This run uses the ASAP7 PDK with modified .lib files. The gates' delay, capacitance and power values were changed, so the results differ from those of the original ASAP7. The other PDK files (.lef, .gds, wire RC) are unchanged.

<file path="src/rtl/branch_resolve_unit_if.sv">
`default_nettype none
// ============================================================================
// Module   : branch_resolve_unit_if
// Purpose  : Execute/fetch-side signal bundle for the branch resolve unit.
// Revision : 1.0
// ============================================================================
interface branch_resolve_unit_if #(
    parameter int OPCODEWIDTH = 4,
    parameter int PCWIDTH     = 32,
    parameter int CNTWIDTH    = 16
);
    logic                   enE;
    logic                   stallE;
    logic [OPCODEWIDTH-1:0] opcodeE;
    logic [PCWIDTH-1:0]     pcE;
    logic                   predTakenE;
    logic                   flagsWriteE;
    logic [3:0]             aluFlagsE;
    logic [PCWIDTH-1:0]     pcF;
    logic                   predTakenF;
    logic                   takeBranchE;
    logic                   takeBranchM;
    logic                   mispredictM;
    logic [3:0]             flagsOut;
    logic [CNTWIDTH-1:0]    branchCount;
    logic [CNTWIDTH-1:0]    mispredictCount;

    modport master (
        output enE, stallE, opcodeE, pcE, predTakenE, flagsWriteE, aluFlagsE, pcF,
        input  predTakenF, takeBranchE, takeBranchM, mispredictM, flagsOut,
               branchCount, mispredictCount
    );

    modport slave (
        input  enE, stallE, opcodeE, pcE, predTakenE, flagsWriteE, aluFlagsE, pcF,
        output predTakenF, takeBranchE, takeBranchM, mispredictM, flagsOut,
               branchCount, mispredictCount
    );
endinterface
`default_nettype wire

</file>
<file path="src/rtl/branch_resolve_unit.sv">
`default_nettype none
// ============================================================================
// Module   : branch_resolve_unit
// Purpose  : NZVC flag register, branch condition evaluation, 2-bit BHT and
//            registered taken/mispredict results with saturating statistics.
// Revision : 1.0
// ============================================================================
module branch_resolve_unit #(
    parameter int                     OPCODEWIDTH = 4,
    parameter int                     PCWIDTH     = 32,
    parameter int                     BHT_ENTRIES = 16,
    parameter int                     CNTWIDTH    = 16,
    parameter logic [OPCODEWIDTH-1:0] OP_BEQ      = 4'b1011,
    parameter logic [OPCODEWIDTH-1:0] OP_BNE      = 4'b1100,
    parameter logic [OPCODEWIDTH-1:0] OP_BLT      = 4'b1101,
    parameter logic [OPCODEWIDTH-1:0] OP_BGE      = 4'b1110,
    parameter logic [OPCODEWIDTH-1:0] OP_B        = 4'b1111
) (
    input  wire logic            clk,
    input  wire logic            reset,
    branch_resolve_unit_if.slave bru
);
    localparam int IDXW = $clog2(BHT_ENTRIES);

    logic [3:0]          r_flags;
    logic [1:0]          r_bht [BHT_ENTRIES];
    logic                r_take_m;
    logic                r_mispredict_m;
    logic [CNTWIDTH-1:0] r_branch_count;
    logic [CNTWIDTH-1:0] r_mispredict_count;

    logic            w_is_branch;
    logic            w_cond;
    logic            w_take;
    logic            w_fire;
    logic            w_mispredict;
    logic [IDXW-1:0] w_idx_e;
    logic [IDXW-1:0] w_idx_f;
    logic            w_unused_bits;

    assign w_is_branch = bru.enE & ((bru.opcodeE == OP_BEQ) | (bru.opcodeE == OP_BNE) |
                                    (bru.opcodeE == OP_BLT) | (bru.opcodeE == OP_BGE) |
                                    (bru.opcodeE == OP_B));

    // Conditions read the architectural register, never the ALU's in-flight flags.
    always_comb begin
        w_cond = 1'b0;
        if (bru.opcodeE == OP_BEQ)      w_cond = r_flags[2];
        else if (bru.opcodeE == OP_BNE) w_cond = ~r_flags[2];
        else if (bru.opcodeE == OP_BLT) w_cond = r_flags[3] ^ r_flags[1];
        else if (bru.opcodeE == OP_BGE) w_cond = ~(r_flags[3] ^ r_flags[1]);
        else if (bru.opcodeE == OP_B)   w_cond = 1'b1;
    end

    assign w_take       = w_is_branch & w_cond;
    assign w_fire       = w_is_branch & ~bru.stallE;
    assign w_mispredict = w_fire & (w_take != bru.predTakenE);
    assign w_idx_e      = bru.pcE[IDXW+1:2];
    assign w_idx_f      = bru.pcF[IDXW+1:2];

    assign w_unused_bits = ^{bru.pcE[PCWIDTH-1:IDXW+2], bru.pcE[1:0],
                             bru.pcF[PCWIDTH-1:IDXW+2], bru.pcF[1:0]};

    always_ff @(posedge clk or posedge reset) begin
        if (reset) begin
            r_flags <= 4'b0000;
        end else if (bru.enE && bru.flagsWriteE && !bru.stallE) begin
            r_flags <= bru.aluFlagsE;
        end
    end

    // Predictor table resets to weakly-not-taken; saturating 2-bit update on fire.
    always_ff @(posedge clk or posedge reset) begin
        if (reset) begin
            for (int i = 0; i < BHT_ENTRIES; i++) begin
                r_bht[i] <= 2'b01;
            end
        end else if (w_fire) begin
            if (w_take && (r_bht[w_idx_e] != 2'b11)) begin
                r_bht[w_idx_e] <= r_bht[w_idx_e] + 2'b01;
            end else if (!w_take && (r_bht[w_idx_e] != 2'b00)) begin
                r_bht[w_idx_e] <= r_bht[w_idx_e] - 2'b01;
            end
        end
    end

    always_ff @(posedge clk or posedge reset) begin
        if (reset) begin
            r_take_m       <= 1'b0;
            r_mispredict_m <= 1'b0;
        end else begin
            r_take_m       <= w_fire & w_take;
            r_mispredict_m <= w_mispredict;
        end
    end

    always_ff @(posedge clk or posedge reset) begin
        if (reset) begin
            r_branch_count     <= '0;
            r_mispredict_count <= '0;
        end else if (w_fire) begin
            if (r_branch_count != '1) begin
                r_branch_count <= r_branch_count + 1'b1;
            end
            if (w_mispredict && (r_mispredict_count != '1)) begin
                r_mispredict_count <= r_mispredict_count + 1'b1;
            end
        end
    end

    assign bru.predTakenF      = r_bht[w_idx_f][1];
    assign bru.takeBranchE     = w_take;
    assign bru.takeBranchM     = r_take_m;
    assign bru.mispredictM     = r_mispredict_m;
    assign bru.flagsOut        = r_flags;
    assign bru.branchCount     = r_branch_count;
    assign bru.mispredictCount = r_mispredict_count;
endmodule
`default_nettype wire

</file>
<file path="src/flat_wrapper.sv">
// flat-port wrapper written by rule: the top's interface ports become plain ports
module branch_resolve_unit_flat 
#(
    parameter int                     OPCODEWIDTH = 4,
    parameter int                     PCWIDTH     = 32,
    parameter int                     BHT_ENTRIES = 16,
    parameter int                     CNTWIDTH    = 16,
    parameter logic [OPCODEWIDTH-1:0] OP_BEQ      = 4'b1011,
    parameter logic [OPCODEWIDTH-1:0] OP_BNE      = 4'b1100,
    parameter logic [OPCODEWIDTH-1:0] OP_BLT      = 4'b1101,
    parameter logic [OPCODEWIDTH-1:0] OP_BGE      = 4'b1110,
    parameter logic [OPCODEWIDTH-1:0] OP_B        = 4'b1111
)
  (clk, reset, bru_enE, bru_stallE, bru_opcodeE, bru_pcE, bru_predTakenE, bru_flagsWriteE, bru_aluFlagsE, bru_pcF, bru_predTakenF, bru_takeBranchE, bru_takeBranchM, bru_mispredictM, bru_flagsOut, bru_branchCount, bru_mispredictCount);
  branch_resolve_unit_if #(.OPCODEWIDTH(OPCODEWIDTH), .PCWIDTH(PCWIDTH), .CNTWIDTH(CNTWIDTH)) bru_i ();
  input  wire logic clk;
  input  wire logic reset;
  input wire logic [$bits(bru_i.enE)-1:0] bru_enE;
  input wire logic [$bits(bru_i.stallE)-1:0] bru_stallE;
  input wire logic [$bits(bru_i.opcodeE)-1:0] bru_opcodeE;
  input wire logic [$bits(bru_i.pcE)-1:0] bru_pcE;
  input wire logic [$bits(bru_i.predTakenE)-1:0] bru_predTakenE;
  input wire logic [$bits(bru_i.flagsWriteE)-1:0] bru_flagsWriteE;
  input wire logic [$bits(bru_i.aluFlagsE)-1:0] bru_aluFlagsE;
  input wire logic [$bits(bru_i.pcF)-1:0] bru_pcF;
  output wire logic [$bits(bru_i.predTakenF)-1:0] bru_predTakenF;
  output wire logic [$bits(bru_i.takeBranchE)-1:0] bru_takeBranchE;
  output wire logic [$bits(bru_i.takeBranchM)-1:0] bru_takeBranchM;
  output wire logic [$bits(bru_i.mispredictM)-1:0] bru_mispredictM;
  output wire logic [$bits(bru_i.flagsOut)-1:0] bru_flagsOut;
  output wire logic [$bits(bru_i.branchCount)-1:0] bru_branchCount;
  output wire logic [$bits(bru_i.mispredictCount)-1:0] bru_mispredictCount;
  assign bru_i.enE = bru_enE;
  assign bru_i.stallE = bru_stallE;
  assign bru_i.opcodeE = bru_opcodeE;
  assign bru_i.pcE = bru_pcE;
  assign bru_i.predTakenE = bru_predTakenE;
  assign bru_i.flagsWriteE = bru_flagsWriteE;
  assign bru_i.aluFlagsE = bru_aluFlagsE;
  assign bru_i.pcF = bru_pcF;
  assign bru_predTakenF = bru_i.predTakenF;
  assign bru_takeBranchE = bru_i.takeBranchE;
  assign bru_takeBranchM = bru_i.takeBranchM;
  assign bru_mispredictM = bru_i.mispredictM;
  assign bru_flagsOut = bru_i.flagsOut;
  assign bru_branchCount = bru_i.branchCount;
  assign bru_mispredictCount = bru_i.mispredictCount;
  branch_resolve_unit #(.OPCODEWIDTH(OPCODEWIDTH), .PCWIDTH(PCWIDTH), .BHT_ENTRIES(BHT_ENTRIES), .CNTWIDTH(CNTWIDTH), .OP_BEQ(OP_BEQ), .OP_BNE(OP_BNE), .OP_BLT(OP_BLT), .OP_BGE(OP_BGE), .OP_B(OP_B)) u_core (.clk(clk), .reset(reset), .bru(bru_i));
endmodule
</file>
<file path="config.mk">
export PLATFORM = asap7
export DESIGN_NAME = branch_resolve_unit_flat
export DESIGN_NICKNAME = d
export VERILOG_FILES = /design/src/rtl/branch_resolve_unit_if.sv /design/src/rtl/branch_resolve_unit.sv /design/src/flat_wrapper.sv
export SDC_FILE = /design/constraint.sdc
export NUM_CORES = 1
export LEC_CHECK = 0
export BUFFER_PORTS_ARGS = -buffer_cell BUFx2_ASAP7_75t_R
export CAP_MARGIN = 25
export CORE_MARGIN = 2
export CORE_UTILIZATION = 56
export CORNER = TC
export DETAILED_ROUTE_END_ITERATION = 10
export PLACE_DENSITY = 0.83
export SYNTH_ARGS = -nofsm -noshare
export SYNTH_HDL_FRONTEND = slang
export SYNTH_SLANG_ARGS = --single-unit
export TC_NLDM_LIB_FILES = /design/modified/asap7sc7p5t_AO_RVT_TT_nldm_211120.lib /design/modified/asap7sc7p5t_INVBUF_RVT_TT_nldm_220122.lib /design/modified/asap7sc7p5t_OA_RVT_TT_nldm_211120.lib /design/modified/asap7sc7p5t_SIMPLE_RVT_TT_nldm_211120.lib /design/modified/asap7sc7p5t_SEQ_RVT_TT_nldm_220123.lib
</file>
<file path="constraint.sdc">
# times in ps, capacitances in fF
create_clock -name clk -period 555 [get_ports clk]
set_input_delay 83.25 -clock clk [delete_from_list [all_inputs] [get_ports clk]]
set_output_delay 83.25 -clock clk [all_outputs]
set_load 10 [all_outputs]
</file>
<file path="asap7_excerpts/config.mk">
# Some lines of asap7/config.mk
# A value set with ?= is a default, which the design's own settings replace.
export DONT_USE_CELLS          = *x1p*_ASAP7* *xp*_ASAP7*
export DONT_USE_CELLS          += SDF* ICG*
export PLACE_DENSITY ?= 0.60
export MIN_ROUTING_LAYER       ?= M2
export MIN_CLK_ROUTING_LAYER   ?= M4
export MAX_ROUTING_LAYER       ?= M7
</file>
<file path="asap7_excerpts/tech.lef">
# Some lines of asap7/lef/asap7_tech_1x_201209.lef
LAYER M1
  TYPE ROUTING ;
  DIRECTION VERTICAL ;
  PITCH 0.036 ;
  WIDTH 0.018 ;
END M1
LAYER M2
  TYPE ROUTING ;
  DIRECTION HORIZONTAL ;
  WIDTH 0.018 ;
  PITCH 0.045 0.036 ;
END M2
LAYER M3
  TYPE ROUTING ;
  DIRECTION VERTICAL ;
  PITCH 0.036 ;
  WIDTH 0.018 ;
END M3
LAYER M4
  TYPE ROUTING ;
  DIRECTION HORIZONTAL ;
  PITCH 0.048 ;
  WIDTH 0.024 ;
END M4
LAYER M5
  TYPE ROUTING ;
  DIRECTION VERTICAL ;
  PITCH 0.048 ;
  WIDTH 0.024 ;
END M5
LAYER M6
  TYPE ROUTING ;
  DIRECTION HORIZONTAL ;
  PITCH 0.064 ;
  WIDTH 0.032 ;
END M6
LAYER M7
  TYPE ROUTING ;
  DIRECTION VERTICAL ;
  PITCH 0.064 ;
  WIDTH 0.032 ;
  TYPE ROUTING ;
  DIRECTION VERTICAL ;
END M7
# Some lines of asap7/lef/asap7sc7p5t_28_R_1x_220121a.lef
SITE asap7sc7p5t
  CLASS CORE ;
  SIZE 0.054 BY 0.270 ;
END asap7sc7p5t
</file>
<file path="asap7_excerpts/setRC.tcl">
# Some lines of asap7/setRC.tcl
# kohm/um and fF/um, for estimates until the routed wires are extracted.
set_layer_rc -layer M2 -resistance 4.62311E-02 -capacitance 1.84542E-01
set_layer_rc -layer M3 -resistance 3.63251E-02 -capacitance 1.53955E-01
set_layer_rc -layer M4 -resistance 2.03083E-02 -capacitance 1.89434E-01
set_layer_rc -layer M5 -resistance 1.93005E-02 -capacitance 1.71593E-01
set_layer_rc -layer M6 -resistance 1.18619E-02 -capacitance 1.76146E-01
set_layer_rc -layer M7 -resistance 1.25311E-02 -capacitance 1.47030E-01
set_wire_rc -signal -resistance 3.23151E-02 -capacitance 1.73323E-01
set_wire_rc -clock -resistance 5.13971E-02 -capacitance 1.44549E-01
</file>
<file path="asap7_excerpts/modified/cells.lib">
/* modified .lib: these are not the original PDK's values */
/* Excerpt of the modified library that the flow read. Cells: for some kinds of gate, the type with
   the most total area after synthesis (run 1). Some cells of the worst setup path after layout (run
   1) are included. Delay tables are given for some arcs of that path, cut to the rows and columns
   near its slews and loads. Of an arc's conditions, only those that set its delay on the path are
   kept. The other tables are samples, cut to their first index points. All files have the units and
   conditions of the first. Other cells, attributes and tables are omitted. */
/* /design/modified/asap7sc7p5t_AO_RVT_TT_nldm_211120.lib (modified) */
library (asap7sc7p5t_AO_RVT_TT_nldm_211120) {
  delay_model : table_lookup;
  capacitive_load_unit (1,ff);
  leakage_power_unit : "1pW";
  time_unit : "1ps";
  voltage_unit : "1V";
  nom_voltage : 0.7;
  lu_table_template (delay_template_7x7_x1) {
    variable_1 : input_net_transition;
    variable_2 : total_output_net_capacitance;
  }
  power_lut_template (power_template_7x7_x1) {
    variable_1 : input_transition_time;
    variable_2 : total_output_net_capacitance;
  }
  cell (AO31x2_ASAP7_75t_R) {
    area : 0.23328;
    leakage_power () {
      value : 218.965;
    }
    pin (Y) {
      direction : output;
      function : "(A1 * A2 * A3) + (B)";
      timing () {
        related_pin : "A1";
        timing_sense : positive_unate;
        timing_type : combinational;
        cell_rise (delay_template_7x7_x1) {
          index_1 ("5, 10");
          index_2 ("1.44, 2.88");
          values ( \
            "36.6246, 43.1595", \
            "39.0219, 45.5434" \
          );
        }
      }
      internal_power () {
        related_pin : "B";
        when : "(!A1 * !A2 * !A3)";
        rise_power (power_template_7x7_x1) {
          index_1 ("5, 10");
          index_2 ("1.44, 2.88");
          values ( \
            "0.127278, 0.134757", \
            "0.119339, 0.126352" \
          );
        }
      }
    }
    pin (A1) {
      direction : input;
      capacitance : 1.05218;
    }
    pin (A2) {
      direction : input;
      capacitance : 0.979393;
    }
    pin (A3) {
      direction : input;
      capacitance : 0.969618;
    }
    pin (B) {
      direction : input;
      capacitance : 0.866186;
    }
  }
}
/* /design/modified/asap7sc7p5t_INVBUF_RVT_TT_nldm_220122.lib (modified) */
library (asap7sc7p5t_INVBUF_RVT_TT_nldm_211120) {
  lu_table_template (delay_template_7x7_x1) {
    variable_1 : input_net_transition;
    variable_2 : total_output_net_capacitance;
  }
  cell (BUFx2_ASAP7_75t_R) {
    area : 0.0729;
    leakage_power () {
      value : 182.811;
    }
    pin (Y) {
      direction : output;
      function : "A";
      timing () {
        related_pin : "A";
        timing_sense : positive_unate;
        timing_type : combinational;
        cell_rise (delay_template_7x7_x1) {
          index_1 ("20, 40");
          index_2 ("5.76, 11.52");
          values ( \
            "33.1119, 45.1919", \
            "38.979, 51.1107" \
          );
        }
      }
    }
    pin (A) {
      direction : input;
      capacitance : 0.486194;
    }
  }
  cell (INVx1_ASAP7_75t_R) {
    area : 0.04374;
    leakage_power () {
      value : 50.6472;
    }
    pin (Y) {
      direction : output;
      function : "!A";
    }
    pin (A) {
      direction : input;
      capacitance : 0.458747;
    }
  }
  cell (INVx5_ASAP7_75t_R) {
    area : 0.10206;
    pin (Y) {
      direction : output;
      function : "!A";
      timing () {
        related_pin : "A";
        timing_sense : negative_unate;
        timing_type : combinational;
        cell_rise (delay_template_7x7_x1) {
          index_1 ("40, 80, 160");
          index_2 ("2.88, 5.76");
          values ( \
            "21.6258, 28.7266", \
            "29.0572, 38.9885", \
            "39.1864, 52.7484" \
          );
        }
      }
    }
    pin (A) {
      direction : input;
      capacitance : 2.15154;
    }
  }
}
/* /design/modified/asap7sc7p5t_OA_RVT_TT_nldm_211120.lib (modified) */
library (asap7sc7p5t_OA_RVT_TT_nldm_211120) {
  lu_table_template (delay_template_7x7_x1) {
    variable_1 : input_net_transition;
    variable_2 : total_output_net_capacitance;
  }
  cell (OA211x2_ASAP7_75t_R) {
    area : 0.11664;
    leakage_power () {
      value : 144.186;
    }
    pin (Y) {
      direction : output;
      function : "(A1 * B * C) + (A2 * B * C)";
      timing () {
        related_pin : "B";
        timing_sense : positive_unate;
        timing_type : combinational;
        when : "(A1 * A2 * C)";
        cell_fall (delay_template_7x7_x1) {
          index_1 ("10, 20, 40");
          index_2 ("1.44, 2.88");
          values ( \
            "64.0936, 71.1279", \
            "69.8363, 76.8367", \
            "83.0464, 89.9542" \
          );
        }
      }
    }
    pin (A1) {
      direction : input;
      capacitance : 0.453926;
    }
    pin (A2) {
      direction : input;
      capacitance : 0.480724;
    }
    pin (B) {
      direction : input;
      capacitance : 0.366245;
    }
    pin (C) {
      direction : input;
      capacitance : 0.376142;
    }
  }
  cell (OAI21x1_ASAP7_75t_R) {
    area : 0.11664;
    pin (Y) {
      direction : output;
      function : "(!A1 * !A2) + (!B)";
      timing () {
        related_pin : "A2";
        timing_sense : negative_unate;
        timing_type : combinational;
        cell_fall (delay_template_7x7_x1) {
          index_1 ("20, 40");
          index_2 ("5.76, 11.52, 23.04");
          values ( \
            "45.3345, 73.8865, 130.696", \
            "53.767, 82.2244, 138.837" \
          );
        }
      }
    }
    pin (A1) {
      direction : input;
      capacitance : 1.03453;
    }
    pin (A2) {
      direction : input;
      capacitance : 0.885822;
    }
    pin (B) {
      direction : input;
      capacitance : 1.16314;
    }
  }
}
/* /design/modified/asap7sc7p5t_SIMPLE_RVT_TT_nldm_211120.lib (modified) */
library (asap7sc7p5t_SIMPLE_RVT_TT_nldm_211120) {
  lu_table_template (delay_template_7x7_x1) {
    variable_1 : input_net_transition;
    variable_2 : total_output_net_capacitance;
  }
  power_lut_template (power_template_7x7_x1) {
    variable_1 : input_transition_time;
    variable_2 : total_output_net_capacitance;
  }
  cell (AND4x1_ASAP7_75t_R) {
    area : 0.10206;
    leakage_power () {
      value : 152.932;
    }
    pin (Y) {
      direction : output;
      function : "(A * B * C * D)";
      timing () {
        related_pin : "A";
        timing_sense : positive_unate;
        timing_type : combinational;
        cell_rise (delay_template_7x7_x1) {
          index_1 ("5, 10");
          index_2 ("0.72, 1.44");
          values ( \
            "26.4162, 30.5538", \
            "27.5484, 31.7214" \
          );
        }
      }
    }
    pin (A) {
      direction : input;
      capacitance : 0.558943;
    }
    pin (B) {
      direction : input;
      capacitance : 0.51937;
    }
    pin (C) {
      direction : input;
      capacitance : 0.516346;
    }
    pin (D) {
      direction : input;
      capacitance : 0.533712;
    }
  }
  cell (NAND2x1_ASAP7_75t_R) {
    area : 0.08748;
    leakage_power () {
      value : 116.781;
    }
    pin (Y) {
      direction : output;
      function : "(!A) + (!B)";
      timing () {
        related_pin : "A";
        timing_sense : negative_unate;
        timing_type : combinational;
        cell_rise (delay_template_7x7_x1) {
          index_1 ("5, 10");
          index_2 ("0.72, 1.44, 2.88");
          values ( \
            "10.9997, 14.1418, 20.2702", \
            "12.818, 16.0632, 22.1712" \
          );
        }
      }
    }
    pin (A) {
      direction : input;
      capacitance : 0.861459;
    }
    pin (B) {
      direction : input;
      capacitance : 0.861588;
    }
  }
  cell (NOR2x1_ASAP7_75t_R) {
    area : 0.08748;
    leakage_power () {
      value : 96.8341;
    }
    pin (Y) {
      direction : output;
      function : "(!A * !B)";
    }
    pin (A) {
      direction : input;
      capacitance : 0.761034;
    }
    pin (B) {
      direction : input;
      capacitance : 0.773057;
    }
  }
  cell (NOR3x1_ASAP7_75t_R) {
    area : 0.16038;
    pin (Y) {
      direction : output;
      function : "(!A * !B * !C)";
      timing () {
        related_pin : "B";
        timing_sense : negative_unate;
        timing_type : combinational;
        cell_rise (delay_template_7x7_x1) {
          index_1 ("10, 20, 40");
          index_2 ("0.72, 1.44");
          values ( \
            "18.2846, 22.4396", \
            "21.7057, 26.2043", \
            "26.2109, 31.6432" \
          );
        }
      }
    }
    pin (A) {
      direction : input;
      capacitance : 1.00004;
    }
    pin (B) {
      direction : input;
      capacitance : 0.97144;
    }
    pin (C) {
      direction : input;
      capacitance : 0.938752;
    }
  }
  cell (OR3x1_ASAP7_75t_R) {
    area : 0.08748;
    leakage_power () {
      value : 107.677;
    }
    pin (Y) {
      direction : output;
      function : "(A) + (B) + (C)";
      timing () {
        related_pin : "A";
        timing_sense : positive_unate;
        timing_type : combinational;
        cell_rise (delay_template_7x7_x1) {
          index_1 ("5, 10, 20");
          index_2 ("0.72, 1.44, 2.88");
          values ( \
            "16.0987, 19.8016, 26.8386", \
            "18.1263, 21.8222, 28.8704", \
            "21.605, 25.3099, 32.3658" \
          );
        }
      }
    }
    pin (A) {
      direction : input;
      capacitance : 0.550103;
    }
    pin (B) {
      direction : input;
      capacitance : 0.514348;
    }
    pin (C) {
      direction : input;
      capacitance : 0.514614;
    }
  }
  cell (TIEHIx1_ASAP7_75t_R) {
    area : 0.04374;
    leakage_power () {
      value : 1.42047;
    }
    pin (H) {
      direction : output;
      function : "1";
    }
  }
  cell (XNOR2x2_ASAP7_75t_R) {
    area : 0.16038;
    leakage_power () {
      value : 293.306;
    }
    pin (Y) {
      direction : output;
      function : "(A * B) + (!A * !B)";
      internal_power () {
        related_pin : "B";
        when : "!A";
        rise_power (power_template_7x7_x1) {
          index_1 ("5, 10, 20");
          index_2 ("1.44, 2.88, 5.76");
          values ( \
            "0.430928, 0.437826, 0.444603", \
            "0.427444, 0.434056, 0.440585", \
            "0.422314, 0.428925, 0.435826" \
          );
        }
      }
    }
    pin (A) {
      direction : input;
      capacitance : 1.06019;
    }
    pin (B) {
      direction : input;
      capacitance : 1.02498;
    }
  }
  cell (XOR2x1_ASAP7_75t_R) {
    area : 0.17496;
    pin (Y) {
      direction : output;
      function : "(A * !B) + (!A * B)";
      timing () {
        related_pin : "B";
        timing_sense : positive_unate;
        timing_type : combinational;
        when : "!A";
        cell_fall (delay_template_7x7_x1) {
          index_1 ("20, 40, 80, 160");
          index_2 ("0.72, 1.44, 2.88");
          values ( \
            "34.1454, 36.7412, 41.0241", \
            "41.7341, 44.4219, 48.612", \
            "52.971, 55.7116, 60.2071", \
            "68.3962, 71.4414, 76.4122" \
          );
        }
      }
    }
    pin (A) {
      direction : input;
      capacitance : 1.65571;
    }
    pin (B) {
      direction : input;
      capacitance : 1.65961;
    }
  }
}
/* /design/modified/asap7sc7p5t_SEQ_RVT_TT_nldm_220123.lib (modified) */
library (asap7sc7p5t_SEQ_RVT_TT_nldm_220123) {
  lu_table_template (delay_template_7x7) {
    variable_1 : input_net_transition;
    variable_2 : total_output_net_capacitance;
  }
  power_lut_template (passive_power_template_7x1) {
    variable_1 : input_transition_time;
  }
  cell (DFFASRHQNx1_ASAP7_75t_R) {
    area : 0.37908;
    leakage_power () {
      value : 479.001;
    }
    pin (QN) {
      direction : output;
      function : "IQN";
      timing () {
        related_pin : "CLK";
        timing_sense : non_unate;
        timing_type : rising_edge;
        cell_fall (delay_template_7x7) {
          index_1 ("10, 20, 40");
          index_2 ("1.44, 2.88, 5.76");
          values ( \
            "75.421, 86.8712, 103.792", \
            "79.6533, 91.1058, 108.03", \
            "86.7912, 98.2471, 115.176" \
          );
        }
      }
    }
    pin (CLK) {
      direction : input;
      capacitance : 0.384206;
      internal_power () {
        when : "(!D * !RESETN * !SETN * !QN)";
        rise_power (passive_power_template_7x1) {
          index_1 ("5, 10");
          values ( \
            "0.224292, 0.221851" \
          );
        }
      }
    }
    pin (D) {
      direction : input;
      capacitance : 0.466194;
    }
    pin (RESETN) {
      direction : input;
      capacitance : 0.614026;
    }
    pin (SETN) {
      direction : input;
      capacitance : 0.895944;
    }
    ff (IQN,IQNN) {
      clear : "!SETN";
      clocked_on : "CLK";
      next_state : "!D";
      preset : "!RESETN";
    }
  }
}
</file>
(results with the modified .lib)
# Use of the excerpt's cells after synthesis (run 1)
[synth_cell_usage]
columns = ["cell", "n", "area_um2"]
rows = [
  ["DFFASRHQNx1", 70, 26.536],
  ["XNOR2x2", 28, 4.491],
  ["AO31x2", 16, 3.732],
  ["INVx1", 84, 3.674],
  ["NAND2x1", 34, 2.974],
  ["OR3x1", 29, 2.537],
  ["OA211x2", 21, 2.449],
  ["AND4x1", 17, 1.735],
  ["BUFx2", 16, 1.166],
  ["OAI21x1", 9, 1.050],
  ["NOR2x1", 8, 0.700],
  ["NOR3x1", 4, 0.642],
  ["XOR2x1", 1, 0.175],
  ["INVx5", 1, 0.102],
  ["TIEHIx1", 1, 0.044],
  ["other types (19)", 127, 13.880],
  ["total", 466, 65.887],
]

# Worst setup path after layout (run 1), arc by arc
# Loads are pin plus wire capacitance. Wire resistance can move a delay away from a plain table lookup.
[layout_path_start]
path_kind = "reg-to-output"
launch_clk_at_ps = 64.4
[layout_path_arcs]
columns = ["cell", "pins", "edges", "wire_delay_in_ps", "input_transition_ps", "load_cap_fF", "cell_delay_ps", "t_out_ps"]
rows = [
  ["DFFASRHQNx1", "CLK -> QN", "rise -> fall", 0.0, 21.2, 3.33, 94.0, 158.4],
  ["XOR2x1", "B -> Y", "fall -> fall", 0.4, 52.7, 1.78, 49.0, 207.7],
  ["OA211x2", "B -> Y", "fall -> fall", 0.2, 33.9, 1.82, 80.8, 288.7],
  ["NOR3x1", "B -> Y", "fall -> rise", 0.1, 29.1, 0.96, 25.4, 314.3],
  ["OAI21x1", "A2 -> Y", "rise -> fall", 0.1, 31.3, 6.47, 53.3, 367.7],
  ["INVx5", "A -> Y", "fall -> rise", 0.6, 82.8, 2.97, 29.7, 397.9],
  ["BUFx2", "A -> Y", "rise -> rise", 0.1, 34.5, 10.25, 46.1, 444.2],
]
[layout_capture]
t_arrival_ps = 445.4
t_required_ps = 471.7
slack_ps = 26.4

(results with the modified .lib)
==> metrics.cfg, run 1 <==
[outcome]
status = finished clean

[floorplan]
pin_count = 118
start_util_pct = 58.23
dieArea_um2 = 220.4
die_x_um = 14.85
core_um2 = 113.2
fp.dieH_um = 14.85
rows = 39

[synthesis]
synth_seq_cells = 70
syn_avg_cell_area_um2 = 0.1414
syn_area_um2 = 65.89
ys.flop_type = DFFASRHQNx1
synth_warnings = 1
yosysSeqAreaShare_pct = 40.27
netlist_instances = 466
synth-async-reset-ratio_pct = 100.0
synth_cell_types = 34

[grt]
first_global_vias = 4412
grtUsageTotal_pct = 7.472
grt_pass1_wl_um = 2216
grt.overflow.total = 0
grt_max_degree = 50

[routing]
wl_m2_um = 452
highest_layer = M5
drtAntennaViolNets = 0
drt_iter0_markers = 109
first_pass_iters = 3
m4_length_um = 174
num_vias = 4752
wl_per_cell_um = 2.016
route.m3.wl_um = 697
drc_errors = 0
routed_wl_um = 1363
viasPerCell = 7.030

[clock_tree]
cts_sinks = 70
htree_levels = 3
post_cts_resized = 0
clockBufferDepth = 2
insertion_delay_ps = 66
hold_buffers = 0
tritoncts = done
cts.reportedPaths.clkPinSlew_ps = 23
cts_made_buffers = 9
cts_root_buf = BUFx4

[timing]
finalCritPeriodShare_pct = 95.25
fin_tns_setup_ps = 0
finalMaxSlewViolations = 0
setup_viol = 0
relSlewSlack_pct = 26.11
period_minus_slack_ps = 528.6
hold_viol_final = 0
fmax_mhz = 1892
tightest_slew_ps = 236.4
rsz0062_at_grt = no
whs_ps = 48.18
clock_skew_ps = 4.533

[worst_setup_path]
crit_path_start_kind = register
crit_required_ps = 472
crit_type = register to output pin
cp-end-kind = output pin
critPathMaxFanout = 6
crit_arrival_ps = 445

[placed_design]
io_buffers = 61
globalplace.congestion = 0.5668
place_hpwl_um = 1008

[hold_path]
hp-class = primary input to async pin

[pwr]
peakVddDrop_v = 0.002074
internal-power_uw = 212.2
p_clk_share_pct = 24.1
leakage_nw = 71.81
p_per_area_nw_per_um2 = 4956
p_sw_uw = 168.8
finalPower_uw = 381.1
switching_share_pct = 44.31
p_comb_share_pct = 38.3
p_seq_share_pct = 37.6

[final_layout]
areaGrowthSynthToFinish_pct = 16.71
diodes = 0
fill_cells = 557
nets = 671
final_common_cell = INVx1
final_layout_size_suffix_gt1_share_pct = 32.94
final_cell_mix = INVx1 (83), DFFASRHQNx1 (70), TIEHIx1 (70), BUFx2 (61), NAND2x1 (34)

[job]
drv_cap = 0

metrics by stage:
stage	instance area [µm²]	utilization, %	worst slack [ps]	std cells
6_report	76.89	67.96	26.36	676
3_3_place_gp	74.52	65.85	-10.66	659
2_1_floorplan	68.91	-	26.56	535
5_1_grt	76.89	67.96	5.902	676
4_1_cts	76.89	67.96	20.76	676
3_5_place_dp	74.52	65.85	-13.22	659
cell type report:
| cell class | count | area [µm²] | area share [%] |
|---|---|---|---|
| clock buffer | 11 | 1.327 | 1.725 |
| tap | 78 | 2.274 | 2.958 |
| sequential | 70 | 26.54 | 34.51 |
| inverter | 87 | 3.966 | 5.157 |
| clock inverter | 5 | 0.9040 | 1.176 |
| timing repair buffer | 71 | 5.555 | 7.224 |
| tie | 70 | 3.062 | 3.982 |
| multi-input combinational | 284 | 33.27 | 43.27 |
Yosys cell counts, types with 4 or more instances:
| master | number | area share [%] |
|---|---|---|
| BUFx6f | 4 | 0.89 |
| OAI21x1 | 9 | 1.6 |
| NAND3x1 | 7 | 1.7 |
| AO31x2 | 16 | 5.7 |
| BUFx2 | 16 | 1.8 |
| OA21x2 | 20 | 3.1 |
| NOR3x1 | 4 | 0.97 |
| AO21x1 | 4 | 0.53 |
| NAND2x1 | 34 | 4.5 |
| OR4x1 | 14 | 2.2 |
| AND4x1 | 17 | 2.6 |
| AOI211x1 | 5 | 1.3 |
| OR3x1 | 29 | 3.9 |
| AND3x1 | 18 | 2.4 |
| OA211x2 | 21 | 3.7 |
| AOI21x1 | 18 | 3.2 |
| BUFx3 | 4 | 0.53 |
| AND2x2 | 8 | 1.1 |
| NOR2x1 | 8 | 1.1 |
| XNOR2x2 | 28 | 6.8 |
| DFFASRHQNx1 | 70 | 40 |
| OR5x1 | 7 | 1.2 |
| OR2x2 | 8 | 1.1 |
| INVx1 | 84 | 5.6 |
power groups by stage:
| stage | clock network, mW | registers (mW) | logic, mW |
|---|---|---|---|
| global placement | 0 | 0.145 | 0.142 |
| finish | 0.0919 | 0.143 | 0.146 |
| global route | 0.0978 | 0.145 | 0.153 |
| detailed placement | 0 | 0.146 | 0.145 |
| floorplan | 0 | 0.143 | 0.122 |
| CTS | 0.0927 | 0.143 | 0.146 |
critical path, stage by stage, from the launching register on:
cell         delay (ps)
DFFASRHQNx1          94
XOR2x1               49
OA211x2              81
NOR3x1               25
OAI21x1              53
INVx5                30
BUFx2                46
cells by family after synthesis:
group | after synthesis | synth area share (%)
and+or+nand+nor | 159 | 23.59
buffers and inverters | 111 | 9.161
AOI/OAI and AO/OA | 95 | 19.56
DFF | 70 | 40.27
xor gates and xnor gates | 30 | 7.347
other | 1 | 0.06639
worst paths after layout:
| path | end | depth (start not counted) | start | slack, ps |
|---|---|---|---|---|
| hold / removal | u_core.bru.mispredictCount[5] | 2 | reset | 48 |
| setup / recovery | bru_takeBranchE | 6 | u_core.bru.flagsOut[3] | 26 |
| setup reg to reg | u_core.r_bht[11] | 8 | u_core.bru.flagsOut[3] | 43 |
| hold reg to reg | u_core.r_bht[30] | 1 | u_core.r_bht[30] | 80 |
| min in group clk | u_core.bru.flagsOut[1] | 2 | bru_aluFlagsE[1] | 52 |
| max in group asynchronous | u_core.bru.branchCount[1] | 3 | reset | 362 |
flip-flops by register name, summed over array words and instances, names as in the netlist:
register                    flops
u_core.r_bht                   32
u_core.bru.mispredictCount     16
u_core.bru.flagsOut             4
u_core.bru.mispredictM          1
u_core.bru.takeBranchM          1
u_core.bru.branchCount         16
layer usage:
layer  GRT usage (%)  vias up
M1                 -     1764
M2             15.35     2649
M3             15.13      302
M4             3.894       37
M5             2.142        0
M6                 0        0
M7                 0        -
timing repair:
item	CTS	global route
setup endpoints to repair	12	1
pin swaps	1	1
cloned	0	0
setup buffers	1	0
No activity file was read; power rests on OpenSTA's default activity.
==> run 2, diff against run 1 <==
Settings changed: ABC_AREA from default to 1, CORE_UTILIZATION 56 to 57.
(results with the modified .lib)
==> run 2 against run 1 <==
Worst setup slack gained 33 ps. Sequential power shrank 22%. Combinational power is essentially flat. Final area grew 11%. Area after synthesis grew 13%. Sequential cell count is the same. Global-route usage shrank 0.47 points. Core utilization shrank 0.39 points. Non-clock buffer count grew 2. Cell count grew 16%.
==> metrics.cfg, run 2 <==
[pwr]
p_per_area_nw_per_um2 = 4029  ; -19%
leakage_nw = 82.00  ; +14%
peakVddDrop_v = 0.001718  ; -17%

[clock_tree]
cts.reportedPaths.clkPinSlew_ps = 22  ; about the same
hold_buffers = 0  ; unchanged
post_cts_resized = 0  ; unchanged
cts_sinks = 70  ; unchanged
clockBufferDepth = 2  ; unchanged
postCtsSetupBuffers = 0  ; -1
cts_root_buf = BUFx4
tritoncts = done
htree_levels = 3  ; unchanged
insertion_delay_ps = 65  ; about the same
cts_made_buffers = 9  ; unchanged

[synthesis]
synth_top_area_cell = DFFASRHQNx1
netlist_instances = 563  ; +21%
synthTopCellsByArea = DFFASRHQNx1 (36%), NAND2x1 (20%), NAND3x1 (15%)
synth-async-reset-ratio_pct = 100.0  ; unchanged
synth_commonest_cells = NAND2x1 (174), INVx1 (72), DFFASRHQNx1 (70)
yosysSeqAreaShare_pct = 35.51  ; -4.8 points
yosysTopAreaCellShare_pct = 35.51  ; -4.8 points
synth_seq_cells = 70  ; unchanged
syn_area_um2 = 74.74  ; +13%
synth_warnings = 1  ; unchanged
syn_avg_cell_area_um2 = 0.1327  ; -6.1%
synth_cell_types = 29  ; -15%
yosysMostFrequentCell = NAND2x1
ys.flop_type = DFFASRHQNx1

[routing]
drt_iter0_markers = 111  ; +1.8%
routed_wl_um = 1360  ; -0.22%
drc_errors = 0  ; unchanged
wl_per_cell_um = 1.730  ; -14%
viasPerCell = 6.258  ; -11%
drtAntennaViolNets = 0  ; unchanged
first_pass_iters = 6  ; +3
num_vias = 4919  ; +3.5%

[final_layout]
seqCellArea_um2 = 26.54  ; unchanged
final_common_cell = NAND2x1
final_cell_mix = NAND2x1 (174), INVx1 (72), DFFASRHQNx1 (70), TIEHIx1 (70), NAND3x1 (68)
multiInputGateArea_um2 = 42.24  ; +27%
final_layout_size_suffix_gt1_share_pct = 24.29  ; -8.7 points
max_flop_register = u_core.r_bht
areaGrowthSynthToFinish_pct = 14.03
diodes = 0  ; unchanged
nets = 777  ; +16%
final_util_pct = 67.56  ; -0.39 points
fill_cells = 668  ; +20%
largest_reg_flops = 32  ; unchanged

[floorplan]
fp.dieH_um = 15.45  ; +4.1%
start_util_pct = 59.25  ; +1.0 points
die_x_um = 15.45  ; +4.1%
dieArea_um2 = 238.7  ; +8.3%
rows = 41  ; +5.1%
pin_count = 118  ; unchanged
core_um2 = 126.1  ; +11%

[timing]
setup_viol = 0  ; unchanged
hold_viol_final = 0  ; unchanged
tightest_slew_ps = 184.6  ; -51.80 ps
relSlewSlack_pct = 42.30  ; +16 points
period_minus_slack_ps = 495.9  ; -32.75 ps
finalMaxSlewViolations = 0  ; unchanged
rsz0062_at_grt = no
fin_tns_setup_ps = 0  ; unchanged
fmax_mhz = 2017  ; +6.6%
finalCritPeriodShare_pct = 89.35  ; -5.9 points
clock_skew_ps = 4.460  ; -0.07341 ps

[grt]
grt_pass1_wl_um = 2236  ; +0.90%
grt.overflow.total = 0  ; unchanged
grt_max_degree = 44  ; -12%
first_global_vias = 4667  ; +5.8%
grtUsageTotal_pct = 6.997  ; -0.47 points

[hold_path]
hp-class = primary input to register

[outcome]
status = finished clean

[worst_setup_path]
crit_path_start_kind = register
crit_arrival_ps = 555  ; +110 ps
crit_required_ps = 614  ; +143 ps
crit_type = register to register
critPathMaxFanout = 17  ; +11
cp-end-kind = register

[placed_design]
place_hpwl_um = 1063  ; +5.5%
globalplace.congestion = 0.5736  ; +1.2%
io_buffers = 61  ; unchanged

[job]
drv_cap = 0  ; unchanged

-- run 2: cells by family after synthesis --
logic type	share of synthesized area, %
AO/OA/AOI/OAI	3.609
XOR/XNOR	5.794
buffers and inverters	7.920
flip-flops	35.51
other	0.05853
AND/OR/NAND/NOR	47.11
-- run 2: worst paths after layout --
| path | from | endpoint | slack (ps) | cells past startpoint |
|---|---|---|---|---|
| max | u_core.bru.mispredictCount[0] | u_core.bru.mispredictCount[5] | 59 | 10 |
| min | bru_predTakenE | u_core.bru.mispredictM | 47 | 3 |
| max reg2reg | u_core.bru.mispredictCount[0] | u_core.bru.mispredictCount[5] | 59 | 10 |
| min reg2reg | u_core.bru.branchCount[15] | u_core.bru.branchCount[15] | 74 | 1 |
| max in group asynchronous | reset | u_core.r_bht[14] | 367 | 3 |
| min in group asynchronous | reset | u_core.bru.branchCount[10] | 48 | 2 |
-- run 2: power by group --
part           switching (mW)  leakage, nW  internal, mW  total, mW
Clock                  0.0496         2.65        0.0384     0.0880
Combinational           0.102         61.6        0.0418      0.144
Sequential            0.00904         17.8         0.102      0.111
-- run 2: critical path, cell delays in order, from the launching register on --
cell and delay (ps):
DFFASRHQNx1 96, NOR2x1 41, AND3x1 42, AND3x2 42
AND4x1 55, NAND2x1 21, OR2x2 36, NAND2x2 48
INVx4 61, NAND2x1 29, NAND2x1 12
-- run 2: layout make-up --
| class | count | area share, % |
|---|---|---|
| Sequential cell | 70 | 31.14 |
| Inverter | 81 | 4.431 |
| Tie cell | 70 | 3.593 |
| Clock buffer | 11 | 1.523 |
| Timing Repair Buffer | 73 | 6.450 |
| Tap cell | 82 | 2.806 |
| Clock inverter | 5 | 0.4962 |
| Multi-Input combinational cell | 394 | 49.56 |
-- run 2: stage by stage --
step / power, mW / area [µm²] / instances / hold WS, ps / setup slack [ps]
2_1_floorplan: 0.2355 / 77.76 / 632 / 72.57 / 67.85
3_3_place_gp: 0.2566 / 83.50 / 770 / 74.97 / 64.39
3_5_place_dp: 0.2584 / 83.50 / 770 / 75.30 / 60.68
4_1_cts: 0.3458 / 85.22 / 786 / 45.61 / 56.90
5_1_grt: 0.3572 / 85.22 / 786 / 44.48 / 33.51
6_report: 0.3433 / 85.22 / 786 / 46.85 / 59.12
-- run 2: layer usage --
metal / wire length [µm] / part of all wire, % / track usage, % / up-vias
M1: - / - / - / 1933
M2: 508 / 37 / 15.09 / 2692
M3: 683 / 50 / 14.47 / 247
M4: 130 / 9.6 / 2.634 / 47
M5: 37 / 2.7 / 1.813 / 0
M6: 0 / 0 / 0 / 0
M7: 0 / 0 / 0 / -
==> run 3, diff against run 2 <==
==> constraint.sdc (replaced) <==
# times in ps, capacitances in fF
create_clock -name clk -period 555 [get_ports clk]
set_input_delay 27.75 -clock clk [delete_from_list [all_inputs] [get_ports clk]]
set_output_delay 27.75 -clock clk [all_outputs]
set_load 10 [all_outputs]
(results with the modified .lib)
==> run 3 against run 2 <==
Cell count decreased by 0.25%. Sequential share of layout area about the same. Critical endpoint is now u_core.bru.mispredictCount[6]. Critical path type unchanged. Clock skew increased by 0.090 ps. Largest cell class unchanged.
==> metrics.cfg, run 3 (same netlist as run 2, synthesis figures left out) <==
[final_layout]
nets = 775  ; -0.26%
largest_reg_flops = 32  ; unchanged
final_common_cell = NAND2x1
final_layout_size_suffix_gt1_share_pct = 24.07  ; -0.22 points
diodes = 0  ; unchanged
areaGrowthSynthToFinish_pct = 13.87
final_cell_mix = NAND2x1 (174), INVx1 (72), DFFASRHQNx1 (70), TIEHIx1 (70), NAND3x1 (68)
final_util_pct = 67.47  ; -0.092 points
fin_cells = 784  ; -0.25%
max_flop_register = u_core.r_bht
fill_cells = 672  ; +0.60%

[floorplan]
die_x_um = 15.45  ; unchanged
dieArea_um2 = 238.7  ; unchanged
fp.dieH_um = 15.45  ; unchanged
core_um2 = 126.1  ; unchanged
start_util_pct = 59.25  ; unchanged
rows = 41  ; unchanged
pin_count = 118  ; unchanged

[worst_setup_path]
crit_path_start_kind = register
slowest_stage = DFFASRHQNx1
cp_top_family = simple AND/OR/NAND/NOR gates
startpoint = u_core.bru.mispredictCount[0]
cp_common_cell = NAND2x1
crit_arrival_ps = 565  ; +10 ps
path_cells = NOR2x1, AND3x1, AND3x2, AND4x1, NAND2x1, OR2x2, NAND2x2, INVx4, NAND2x1, NAND2x1
cpPeakStageDelay_ps = 98  ; +2 ps
cp_num_buf_inv = 1  ; unchanged
critPathMaxFanout = 17  ; unchanged
crit_type = register to register
cp-end-kind = register
crit_required_ps = 614  ; about the same
rr_startpoint = u_core.bru.mispredictCount[0]

[routing]
m4_length_um = 131  ; +0.77%
drtAntennaViolNets = 0  ; unchanged
num_vias = 4972  ; +1.1%
route.m3.wl_um = 692  ; +1.3%
first_pass_iters = 4  ; -2
wl_m2_um = 499  ; -1.8%
drc_errors = 0  ; unchanged
wl_per_cell_um = 1.740  ; +0.55%
viasPerCell = 6.342  ; +1.3%
drt_iter0_markers = 115  ; +3.6%
routed_wl_um = 1364  ; +0.29%

[timing]
fmax_mhz = 1977  ; -2.0%
rsz0062_at_grt = no
fin_ws_ps = 49.13  ; -9.987 ps
relSlewSlack_pct = 24.97  ; -17 points
tightest_slew_ps = 240.1  ; +55.46 ps
clock_skew_ps = 4.550  ; +0.08997 ps
finalCritPeriodShare_pct = 91.15  ; +1.8 points
setup_viol = 0  ; unchanged
whs_ps = 1.510  ; -45.34 ps
finalMaxSlewViolations = 0  ; unchanged
period_minus_slack_ps = 505.9  ; +9.987 ps
fin_tns_setup_ps = 0  ; unchanged
hold_viol_final = 0  ; unchanged

[placed_design]
place_inst = 764  ; -0.78%
io_buffers = 61  ; unchanged
place_ws_ps = 59.35  ; -1.332 ps
globalplace.congestion = 0.5895  ; +2.8%
place_hpwl_um = 1048  ; -1.4%

[clock_tree]
insertion_delay_ps = 65  ; about the same
htree_levels = 3  ; unchanged
cts_made_buffers = 9  ; unchanged
postCtsSetupBuffers = 0  ; unchanged
cts.reportedPaths.clkPinSlew_ps = 23  ; about the same
cts_sinks = 70  ; unchanged
tritoncts = done
cts_root_buf = BUFx4
clockBufferDepth = 2  ; unchanged

[grt]
grt_pass1_wl_um = 2229  ; -0.31%
grt_max_degree = 55  ; +25%
grt.overflow.total = 0  ; unchanged
grtUsageTotal_pct = 7.005  ; +0.0073 points
first_global_vias = 4609  ; -1.2%

[job]
drv_cap = 0  ; unchanged

[hold_path]
hp-class = primary input to async pin

[pwr]
peakVddDrop_v = 0.001837  ; +6.9%
p_per_area_nw_per_um2 = 4036  ; +0.17%
leakage_nw = 81.82  ; -0.22%

[outcome]
status = finished clean

run 3: cell types whose count changed in the layout (fill, tap and decap cells not counted), sizes merged:
cell,previous run,this run
BUF,84,82
run 3: cell type report:
| type | count | area [µm²] | area share, % |
|---|---|---|---|
| Clock buffer | 11 | 1.298 | 1.525 |
| Clock inverter | 5 | 0.4228 | 0.4968 |
| Inverter | 81 | 3.776 | 4.437 |
| Multi-Input combinational cell | 394 | 42.24 | 49.63 |
| Sequential cell | 70 | 26.54 | 31.18 |
| Tap cell | 82 | 2.391 | 2.810 |
| Tie cell | 70 | 3.062 | 3.598 |
| Timing Repair Buffer | 71 | 5.380 | 6.322 |
run 3: worst register-to-register path: cells and delay by family, from the launching register on:
family,cells,stage delay [ps]
buffers and inverters,1,69
DFF,1,98
and+or+nand+nor,9,334
run 3: stage by stage:
stage,area (µm²),power (mW)
2_1_floorplan,77.76,0.2355
3_3_place_gp,83.09,0.2560
3_5_place_dp,83.09,0.2579
4_1_cts,84.88,0.3446
5_1_grt,85.10,0.3578
6_report,85.10,0.3434
run 3: timing repair:
item / CTS / global route
hold buffers: 1 / 3
hold endpoints to repair: 1 / 3
resized for setup: 0 / 0
run 3: final timing paths:
path / to / slack [ps] / cells after the start
worst max-delay path: u_core.bru.mispredictCount[6] / 49 / 10
worst min-delay path: u_core.bru.branchCount[10] / 2 / 2
worst max register to register: u_core.bru.mispredictCount[6] / 49 / 10
worst min register to register: u_core.bru.branchCount[15] / 77 / 1
max in group asynchronous: u_core.bru.branchCount[0] / 424 / 3
min in group clk: u_core.bru.flagsOut[1] / 2 / 3
run 3: power by group:
| group | leakage [nW] | internal, mW | switching [mW] |
|---|---|---|---|
| clock network | 2.65 | 0.0384 | 0.0494 |
| registers | 17.8 | 0.102 | 0.00930 |
| logic | 61.4 | 0.0416 | 0.102 |
| total | 81.8 | 0.182 | 0.161 |
run 3: routing by layer:
metal / GRT usage [%] / part of all wire [%]
M2: 15.14 / 37
M3: 14.25 / 51
M4: 2.553 / 9.6
M5: 2.199 / 3.0
M6: 0 / 0
M7: 0 / 0
